`src/rtl/hc165_pkg.sv`:
```
// Shared types and sizing helpers for the 74HC165 chain scan controller.
package hc165_pkg;

   localparam int CHIP_BITS = 8;

   typedef enum logic [2:0] {
      IDLE,
      LOAD,
      WAIT,
      PULSE,
      DONE
   } state_t;

   function automatic int W(input int n_chips);
      return CHIP_BITS * n_chips;
   endfunction

endpackage

```
`src/rtl/hc165_bit_timer.sv`:
```
// Bit-period down-counter: reloaded on every enabled chain edge, flags the last WAIT cycle.
module hc165_bit_timer #(
   parameter int DIV = 4
) (
   input  logic clk,
   input  logic rst,
   input  logic reload,
   output logic last_wait_cycle
);

   localparam int CW = $clog2(DIV);
   localparam logic [CW-1:0] RELOAD_VAL = CW'(DIV - 2);

   logic [CW-1:0] cnt;

   always_ff @(posedge clk) begin
      if (rst) begin
         cnt <= '0;
      end else if (reload) begin
         cnt <= RELOAD_VAL;
      end else if (cnt != '0) begin
         cnt <= cnt - 1'b1;
      end
   end

   assign last_wait_cycle = (cnt == '0);

endmodule

```
`src/rtl/hc165_scan_ctrl.sv`:
```
// Scan sequencer for a daisy-chain of 74HC165 shift registers; deserialises QH into data.
//
//   state | meaning
//   IDLE  | chain held, waiting for start or auto_scan
//   LOAD  | parallel load edge (e = 0), counters and shadow cleared
//   WAIT  | DIV-1 inhibited cycles; QH sampled on the last one
//   PULSE | single shift-enabled cycle, e increments
//   DONE  | data/valid/changed published, rescan or return to IDLE
module hc165_scan_ctrl
   import hc165_pkg::*;
#(
   parameter int N_CHIPS = 2,
   parameter int DIV     = 4,
   parameter int QH_LAT  = 1
) (
   input  logic                  clk,
   input  logic                  rst,
   input  logic                  start,
   input  logic                  auto_scan,
   input  logic                  sr_qh,
   output logic                  sr_shift_load,
   output logic                  sr_clk_inh,
   output logic [W(N_CHIPS)-1:0] data,
   output logic                  valid,
   output logic                  changed,
   output logic                  busy
);

   localparam int DW  = W(N_CHIPS);
   localparam int BCW = $clog2(DW + 1);
   localparam int ECW = $clog2(DW + QH_LAT + 1);

   state_t         state, state_nxt;
   logic [BCW-1:0] bit_cnt;
   logic [ECW-1:0] e_cnt;
   logic [DW-1:0]  shadow;
   logic [DW-1:0]  shadow_nxt;
   logic           last_wait;
   logic           sample;
   logic           scan_end;

   hc165_bit_timer #(.DIV(DIV)) u_bit_timer (
      .clk             (clk),
      .rst             (rst),
      .reload          ((state == LOAD) || (state == PULSE)),
      .last_wait_cycle (last_wait)
   );

   // QH is only meaningful once the chain has seen QH_LAT enabled edges after the load.
   assign sample     = (state == WAIT) && last_wait && (int'(e_cnt) >= QH_LAT);
   assign scan_end   = sample && (bit_cnt == BCW'(DW - 1));
   assign shadow_nxt = {shadow[DW-2:0], sr_qh};
   assign busy       = (state != IDLE);

   always_comb begin
      state_nxt     = state;
      sr_shift_load = 1'b1;
      sr_clk_inh    = 1'b1;
      case (state)
         IDLE: begin
            if (start || auto_scan) state_nxt = LOAD;
         end
         LOAD: begin
            sr_shift_load = 1'b0;
            sr_clk_inh    = 1'b0;
            state_nxt     = WAIT;
         end
         WAIT: begin
            if (last_wait) state_nxt = scan_end ? DONE : PULSE;
         end
         PULSE: begin
            sr_clk_inh = 1'b0;
            state_nxt  = WAIT;
         end
         DONE: begin
            state_nxt = (auto_scan || start) ? LOAD : IDLE;
         end
         default: state_nxt = IDLE;
      endcase
   end

   // data/valid/changed are written on the edge entering DONE so they are visible in DONE.
   always_ff @(posedge clk) begin
      if (rst) begin
         state   <= IDLE;
         bit_cnt <= '0;
         e_cnt   <= '0;
         shadow  <= '0;
         data    <= '0;
         valid   <= 1'b0;
         changed <= 1'b0;
      end else begin
         state   <= state_nxt;
         valid   <= scan_end;
         changed <= scan_end && (shadow_nxt != data);
         if (state == LOAD) begin
            bit_cnt <= '0;
            e_cnt   <= '0;
            shadow  <= '0;
         end
         if (state == PULSE) e_cnt <= e_cnt + 1'b1;
         if (sample) begin
            shadow  <= shadow_nxt;
            bit_cnt <= bit_cnt + 1'b1;
         end
         if (scan_end) data <= shadow_nxt;
      end
   end

endmodule

```
`config.mk`:
```
export PLATFORM = ihp-sg13g2
export DESIGN_NAME = hc165_scan_ctrl
export DESIGN_NICKNAME = d
export VERILOG_FILES = /design/src/rtl/hc165_pkg.sv /design/src/rtl/hc165_bit_timer.sv /design/src/rtl/hc165_scan_ctrl.sv
export SDC_FILE = /design/constraint.sdc
export NUM_CORES = 1
export LEC_CHECK = 0
export BUFFER_PORTS_ARGS = -buffer_cell sg13g2_buf_4
export CORE_MARGIN = 20
export CORE_UTILIZATION = 45
export CTS_CLUSTER_SIZE = 8
export DETAILED_ROUTE_END_ITERATION = 12
export PLACE_DENSITY = 0.78
export SLEW_MARGIN = 15
export SYNTH_ARGS = -nofsm -noshare
export SYNTH_HDL_FRONTEND = slang
export SYNTH_SLANG_ARGS = --single-unit
```
`constraint.sdc`:
```
create_clock -name clk -period 3.13 [get_ports clk]
set_input_delay 0.626 -clock clk [delete_from_list [all_inputs] [get_ports clk]]
set_output_delay 0.626 -clock clk [all_outputs]
set_load 0.02 [all_outputs]
```
`ihp-sg13g2_excerpts/config.mk`:
```
# From ihp-sg13g2/config.mk (excerpt)
# The design's config.mk overrides what is set with ?=.
export DONT_USE_CELLS += \
sg13g2_lgcp_1 \
sg13g2_sighold \
sg13g2_slgcp_1 \
sg13g2_dfrbp_2
export MIN_ROUTING_LAYER    ?= Metal2
export MAX_ROUTING_LAYER    ?= Metal5
```
`ihp-sg13g2_excerpts/tech.lef`:
```
# From ihp-sg13g2/lef/sg13g2_tech.lef (excerpt)
LAYER Metal2
  TYPE ROUTING ;
  DIRECTION VERTICAL ;
  PITCH 0.48 ;
  WIDTH 0.20 ;
END Metal2
LAYER Metal3
  TYPE ROUTING ;
  DIRECTION HORIZONTAL ;
  PITCH 0.42 ;
  WIDTH 0.20 ;
END Metal3
LAYER Metal4
  TYPE ROUTING ;
  DIRECTION VERTICAL ;
  PITCH 0.48 ;
  WIDTH 0.20 ;
END Metal4
LAYER Metal5
  TYPE ROUTING ;
  DIRECTION HORIZONTAL ;
  PITCH 0.42 ;
  WIDTH 0.20 ;
END Metal5
# From ihp-sg13g2/lef/sg13g2_stdcell.lef (excerpt)
SITE CoreSite
  CLASS CORE ;
  SIZE 0.48 BY 3.78 ;
END CoreSite
```
`ihp-sg13g2_excerpts/setRC.tcl`:
```
# From ihp-sg13g2/setRC.tcl (excerpt)
# kohm/um and pF/um, for estimates until the routed wires are extracted.
set_layer_rc -layer Metal2 -resistance 2.53519E-03 -capacitance 1.69121E-04
set_layer_rc -layer Metal3 -resistance 1.54329E-03 -capacitance 1.82832E-04
set_layer_rc -layer Metal4 -resistance 6.31424E-04 -capacitance 1.66454E-04
set_layer_rc -layer Metal5 -resistance 6.84051E-04 -capacitance 8.57431E-05
set_wire_rc -signal -resistance 2.07259E-03 -capacitance 1.73072E-04
set_wire_rc -clock -resistance 2.48603E-03 -capacitance 1.44812E-04
```
`ihp-sg13g2_excerpts/cells.lib`:
```
/* Excerpt of the cell library that the flow read, with its values unchanged. Cells: for some kinds
   of gate, the type with the most total area after synthesis. Some cells of the worst setup path
   after synthesis are included. Delay tables are given for some arcs of that path. Everything else
   is left out. */
/* ihp-sg13g2/lib/sg13g2_stdcell_typ_1p20V_25C.lib */
library (sg13g2_stdcell_typ_1p20V_25C) {
  delay_model : table_lookup;
  capacitive_load_unit (1,pf);
  leakage_power_unit : "1pW";
  time_unit : "1ns";
  voltage_unit : "1V";
  nom_temperature : 25;
  nom_voltage : 1.2;
  operating_conditions (sg13g2_stdcell_typ_1p20V_25C) {
    process : 1;
    temperature : 25;
    voltage : 1.2;
  }
  lu_table_template (TIMING_DELAY_7x7ds1) {
    variable_1 : input_net_transition;
    variable_2 : total_output_net_capacitance;
  }
  cell (sg13g2_a21oi_1) {
    area : 9.072;
    cell_leakage_power : 114.477;
    pin (Y) {
      direction : "output";
      function : "!((A1*A2)+B1)";
    }
    pin (A1) {
      direction : "input";
      capacitance : 0.00301392;
    }
    pin (A2) {
      direction : "input";
      capacitance : 0.00304949;
    }
    pin (B1) {
      direction : "input";
      capacitance : 0.00287829;
    }
  }
  cell (sg13g2_dfrbpq_1) {
    area : 48.9888;
    cell_leakage_power : 510.516;
    pin (Q) {
      direction : "output";
      function : "IQ";
      timing () {
        related_pin : "CLK";
        timing_sense : non_unate;
        timing_type : rising_edge;
        cell_rise (TIMING_DELAY_7x7ds1) {
          index_1 ("0.0186, 0.0966, 0.174, 0.3294, 0.6408, 1.263, 2.5074");
          index_2 ("0.001, 0.0234, 0.039, 0.0648, 0.108, 0.18, 0.3");
          values ( \
            "0.156312, 0.221556, 0.264872, 0.336742, 0.456284, 0.655461, 0.98727", \
            "0.193883, 0.259702, 0.303134, 0.374646, 0.494267, 0.693571, 1.02603", \
            "0.219552, 0.28525, 0.328671, 0.400172, 0.519756, 0.718981, 1.05283", \
            "0.258003, 0.323679, 0.367198, 0.438686, 0.558207, 0.75734, 1.0894", \
            "0.313349, 0.378983, 0.422406, 0.494019, 0.613563, 0.812697, 1.14462", \
            "0.389671, 0.455303, 0.498808, 0.570266, 0.689911, 0.889149, 1.22102", \
            "0.492522, 0.55849, 0.601935, 0.673454, 0.793027, 0.992345, 1.32417" \
          );
        }
      }
    }
    pin (CLK) {
      direction : "input";
      capacitance : 0.00276968;
    }
    pin (D) {
      direction : "input";
      capacitance : 0.00141962;
    }
    pin (RESET_B) {
      direction : "input";
      capacitance : 0.00508666;
    }
    ff (IQ,IQN) {
      clear : "RESET_B'";
      clocked_on : "CLK";
      next_state : "D";
    }
  }
  cell (sg13g2_nand2_1) {
    area : 7.2576;
    cell_leakage_power : 81.2456;
    pin (Y) {
      direction : "output";
      function : "!(A*B)";
    }
    pin (A) {
      direction : "input";
      capacitance : 0.00288593;
    }
    pin (B) {
      direction : "input";
      capacitance : 0.00297812;
    }
  }
  cell (sg13g2_nor2b_2) {
    area : 12.7008;
    pin (Y) {
      direction : "output";
      function : "!(A+!B_N)";
      timing () {
        related_pin : "B_N";
        timing_sense : positive_unate;
        timing_type : combinational;
        cell_rise (TIMING_DELAY_7x7ds1) {
          index_1 ("0.0186, 0.0966, 0.174, 0.3294, 0.6408, 1.263, 2.5074");
          index_2 ("0.001, 0.0468, 0.078, 0.1296, 0.216, 0.36, 0.6");
          values ( \
            "0.0785573, 0.213982, 0.30378, 0.452294, 0.700361, 1.11411, 1.80351", \
            "0.116584, 0.252127, 0.34221, 0.490906, 0.739416, 1.15316, 1.84362", \
            "0.14183, 0.278166, 0.368214, 0.51686, 0.765546, 1.17908, 1.86885", \
            "0.178896, 0.316831, 0.406917, 0.555457, 0.803968, 1.21797, 1.90772", \
            "0.230183, 0.372619, 0.462722, 0.611102, 0.859727, 1.27363, 1.96328", \
            "0.299348, 0.451771, 0.541562, 0.690273, 0.938432, 1.35275, 2.04218", \
            "0.39223, 0.563752, 0.653312, 0.801278, 1.05065, 1.46385, 2.15312" \
          );
        }
      }
    }
    pin (A) {
      direction : "input";
      capacitance : 0.00567165;
    }
    pin (B_N) {
      direction : "input";
      capacitance : 0.00268047;
    }
  }
  cell (sg13g2_xnor2_1) {
    area : 14.5152;
    cell_leakage_power : 194.767;
    pin (Y) {
      direction : "output";
      function : "!(A^B)";
    }
    pin (A) {
      direction : "input";
      capacitance : 0.00562179;
    }
    pin (B) {
      direction : "input";
      capacitance : 0.00508831;
    }
  }
}
```
* Yosys cells after proc, flatten, opt, wreduce, memory -nomap -nowiden
Index checks and enable logic that the tools add are counted.
Word-level totals: memory bits (writable) 0, memory bits (read-only) 0, register bits after elaboration 48, memories kept 0, bits in latches 0, logic and storage cells 51, output and inout port bits 21, input bits 5
Cells by class: eq/ne operators 8, div/mod/pow operators 0, reduce and logical (&&, ||, !) cells 16, shift operators 0, bitwise logic cells 0, mux-type cells 14, $mul 0, add/sub/neg operators 3, order comparisons 1
Operator list (count):
- 15-bit two-way mux | 2
- 16-bit != test | 1
- 5-bit two-way mux | 3
- 3-bit case mux with 4 select lines | 1
- 5-bit by 1-bit adder with 5-bit output (second input constant) | 2
- 3-bit two-way mux | 3
- 2-bit nonzero test | 4
- 3-bit by 2-bit equality test with 1-bit output (second input constant) | 2
- 5-bit by 4-bit equality test with 1-bit output (second input constant) | 1
- 5-bit by 1-bit greater-or-equal comparator with 1-bit output (second input constant) | 1
- 1-bit logical AND | 4
- 2-bit two-way mux | 2
- 2-bit != test (second input constant) | 2
- 2-bit OR reduction | 2
- 3-bit by 1-bit equality test with 1-bit output (second input constant) | 1
- 3-bit equality test (second input constant) | 1
- 3-bit zero test | 1
- 1-bit two-way mux | 3
- 3-bit nonzero test | 1
- 2-bit zero test | 1
- 1-bit logical OR | 2
- 2-bit AND reduction | 1
- 2-bit by 1-bit subtractor with 2-bit output (second input constant) | 1

* Longest topological paths before layout
depth after elaboration 7, gate-level depth with buffers 7, mapped depth without buffers 6

* Cells and area by module
A second synthesis with hierarchy kept.
Second synthesis, totals: cell total of the unflattened synthesis 242, area, all modules 4180.3 µm²
Modules (own cells, without submodules):
- hc165_scan_ctrl | sequential area each 2253.5 µm², times used 1, area an instance 4018.8 µm², cells each 234
- hc165_bit_timer | sequential area each 98.0 µm², times used 1, area an instance 161.5 µm², cells each 8

* Least setup slack after synthesis
OpenSTA, ideal clock, no wires.
path kind register to output, start point reg state[0], end point out sr_clk_inh, cell stages (with the launch flop) 3, arrival 0.492 ns, path buffers 0, required time 2.504 ns, setup slack 2.012 ns, cell sequence dfrbpq_1 > nor2b_2 > inv_1
On the way: longest elaborated chain between the ends 3, elaborated cells on any way between the ends 4, classes of those cells eq/ne (2); mux (1); reduce/logical (1)
RTL lines:
- from (decl) | line hc165_scan_ctrl.sv:33 | state_t state, state_nxt;
- from (signal assigned) | line hc165_scan_ctrl.sv:93 | state <= state_nxt;
- 3-bit by 1-bit equality test with 1-bit output or 3-bit by 2-bit equality test with 1-bit output (tied branches) | line hc165_scan_ctrl.sv:59 | case (state)
- 2-bit OR reduction (no line) *
- 1-bit two-way mux * | line hc165_scan_ctrl.sv:59
- to (decl) | line hc165_scan_ctrl.sv:22 | output logic sr_clk_inh,
Every way passes the cells marked *; elsewhere a longest branch is shown, timed or not.

* Final worst setup path
Ends and elaborated chain as after synthesis.

* Cells and area after synthesis, for the excerpt's cell types
Instances and area:
- dfrbpq_1 | count 48, area of all instances 2351.5 µm²
- nand2_1 | count 56, area of all instances 406.4 µm²
- xnor2_1 | count 16, area of all instances 232.2 µm²
- a21oi_1 | count 25, area of all instances 226.8 µm²
- nor2b_2 | count 1, area of all instances 12.7 µm²
- types not in the excerpt (25) | count 99, area of all instances 916.2 µm²
- all cells | count 245, area of all instances 4145.9 µm²

* Cell delays on the worst setup path before layout
OpenSTA, ideal clock, no wires.
Start of the path: path kind register to output, clock arrival at the launching flip-flop 0.0000 ns
Arc by arc:
- dfrbpq_1 | pins CLK to Q, edge in and out rise to rise, slew at the input 0.0000 ns, load 0.0142 pF, arc delay 0.1858 ns
- nor2b_2 | pins B_N to Y, edge in and out rise to rise, slew at the input 0.0679 ns, load 0.0184 pF, arc delay 0.1540 ns
- inv_1 | pins A to Y, edge in and out rise to fall, slew at the input 0.0980 ns, load 0.0373 pF, arc delay 0.1520 ns
End of the path: arrival 0.4919 ns, required time 2.5040 ns, setup slack 2.0121 ns

==> impl_metrics.yaml <==
status:
  status: "finished clean"
sta:
  setup_viol: 0
  relSlewSlack_pct: 85.3
  clock_skew_ns: 0.00316
  fmax_mhz: 646
  timing.final.crit_share_pct: 49.4
  postLayoutSetupSlackWorst_ns: 1.58
  rsz0062_at_grt: "false"
  finalMaxSlewViolations: 0
  worst_pin_slew_ns: 0.368
  finalSetupTns_ns: 0
  period_needed_ns: 1.55
  drv_fanout: 0
  hold_viol: 0
yosys:
  yosys-top-cells-area: "dfrbpq_1 (57%), nand2_1 (9.8%), xnor2_1 (5.6%), a21oi_1 (5.5%), o21ai_1 (4.2%)"
  synth_top_cell_area_share_pct: 56.7
  syn_avg_cell_area_sq_um: 16.9
  synth_comb_area_leader: "simple AND/OR/NAND/NOR gates"
  yosysSeqAreaShare_pct: 56.7
  synth_cell_type_count: 30
  synth_xor_area_share_pct: 5.95
  synth_compound_area_share_pct: 12.1
  synth_seq_cells: 48
  muxShareOfSynthArea_pct: 0
  synth_area_leader_cell: "dfrbpq_1"
  syn_area_sq_um: 4150
  synthSimpleGateAreaFrac_pct: 19.5
  syn_inst: 245
  yosysWarnings: 1
worst_setup_path:
  rr_startpoint: "state[1]"
  critPathCaptureType: "output port"
  crit_fanout: 7
  cp-startpoint: "state[0]"
  critical_path_class: "register to output port"
  cp.arrival_ns: 0.92
  setup.worst_path.start_class: "register"
  critical_path_required_ns: 2.50
clocking:
  cts_tree: "done"
  cts-root-buf: "buf_4"
  clock_sinks: 48
  clk_pin_slew_worst_paths_ns: 0.04
  postCtsSetupRepairBufs: 0
  cts_made_buffers: 9
  cts_hold_buffers: 0
  cts.path.max_buffers: 2
  clk_latency_ns: 0.22
  cts_resized: 0
  htree_levels: 3
floorplanning:
  core_sq_um: 8670
  die_h_um: 136
  die-area_sq_um: 18500
  io_pins: 26
  tap-cell-count: 0
  rows: 24
  start_util_pct: 47.8
  dieWidth_um: 136
final_layout:
  stdcell_count: 328
  area_growth_pct: 19.5
  n_antenna_cell: 0
  nNetsFinal: 335
  mostFrequentLayoutCell: "nand2_1"
  final_cell_mix: "nand2_1 (56), dfrbpq_1 (48), tiehi (48)"
  drive_above_1_share_pct: 11.6
placement:
  dp.cells: 319
  place_ws_ns: 1.68
  portBuffers: 25
  dpl.hpwl_um: 5320
  place.gp.congestion: 0.487
run:
  maxCapViolCount: 0
worst_hold_path:
  hold_path.class: "register to register"
  hold_path_startpoint: "u_bit_timer.cnt[0]"
global_route:
  grt.overflow.total: 0
  grt_pass1_vias: 1773
  grt_pass1_wl_um: 11000
  grt_usage_pct: 5.38
  grt_max_degree: 9
  antenna_found_initial: 0
detailed_routing:
  post_drt_via_cell_ratio: 5.30
  dr_total_vias: 1738
  drtIter0Drc: 99
  wl_per_cell_um: 20.4
  wirelength_um: 6700
  dr.pass1.iters: 4
  postRouteAntennaNets: 0
  drc: 0
pwr:
  vdd_ir_drop_max_v: 0.00146
  power_density_nw_per_um2: 224
  p_leak_nw: 253
==> worst max-delay path: stages, from the launching register on <==
cell	delay [ns]
dfrbpq_1	0.23
nor2b_2	0.19
inv_1	0.16
buf_4	0.12
==> where the power goes <==
| group | switching (mW) | internal, mW | total [mW] |
|---|---|---|---|
| logic | 0.0285 | 0.0152 | 0.0437 |
| registers | 0.00329 | 0.832 | 0.836 |
| clock network | 0.123 | 0.106 | 0.229 |
==> synth_stat cells <==
cell type and number:
a21o_1 6, a21oi_1 25, a221oi_1 1, a22oi_1 1
and2_1 1, and3_1 1, buf_1 4, buf_2 5
buf_8 2, dfrbpq_1 48, inv_1 20, nand2_1 56
nand2_2 1, nand2b_1 2, nand3_1 3, nand3b_1 1
nand4_1 6, nor2_1 9, nor2b_1 1, nor2b_2 1
nor3_1 6, nor3_2 1, nor4_1 3, nor4_2 1
o21ai_1 19, or2_1 1, or3_1 2, tiehi 1
xnor2_1 16, xor2_1 1
==> final timing paths <==
path / to / slack [ns] / depth (start not counted)
setup / recovery: sr_clk_inh / 1.58 / 3
hold / removal: u_bit_timer.cnt[0] / 0.30 / 1
setup reg to reg: data[2] / 1.71 / 7
hold reg to reg: u_bit_timer.cnt[0] / 0.30 / 1
==> sequential cells by signal, summed over array words and instances (netlist names) <==
register	flops
state	3
changed	1
bit_cnt	5
valid	1
e_cnt	5
shadow	15
data	16
u_bit_timer.cnt	2
==> cell type report <==
| cell class | instances | area, sq um |
|---|---|---|
| inverter | 20 | 109 |
| timing repair buffer | 38 | 457 |
| sequential | 48 | 2350 |
| fill | 471 | 3710 |
| multi-input combinational | 165 | 1560 |
| tie | 48 | 348 |
| clock buffer | 9 | 131 |
==> kinds of logic (layout without fill, tap and decap cells) <==
logic type,count (synthesis),in the layout
AND/OR/NAND/NOR,96,96
AO/OA/AOI/OAI,52,52
flip-flops,48,48
buffers and inverters,31,67
XOR/XNOR,17,17
other,1,48
==> through the flow <==
| step | hold WS, ns | utilization (%) | total power, mW | area [sq um] |
|---|---|---|---|---|
| floorplan | 0.267 | - | 0.874 | 4490 |
| global placement | 0.280 | 55.7 | 0.889 | 4820 |
| detailed placement | 0.285 | 55.7 | 0.889 | 4820 |
| CTS | 0.297 | 57.2 | 1.11 | 4950 |
| global route | 0.331 | 57.2 | 1.14 | 4950 |
| finish | 0.303 | 57.2 | 1.11 | 4950 |
==> metal layers <==
metal   part of all wire [%]  wire length [um]  GRT usage [%]  up-vias
Metal1                     -                 -              -      961
Metal2                    58              3860           14.5      756
Metal3                    41              2720           7.82       21
Metal4                   1.8               118              0        0
Metal5                     0                 0              0        -
No activity file was read; power rests on OpenSTA's default activity.
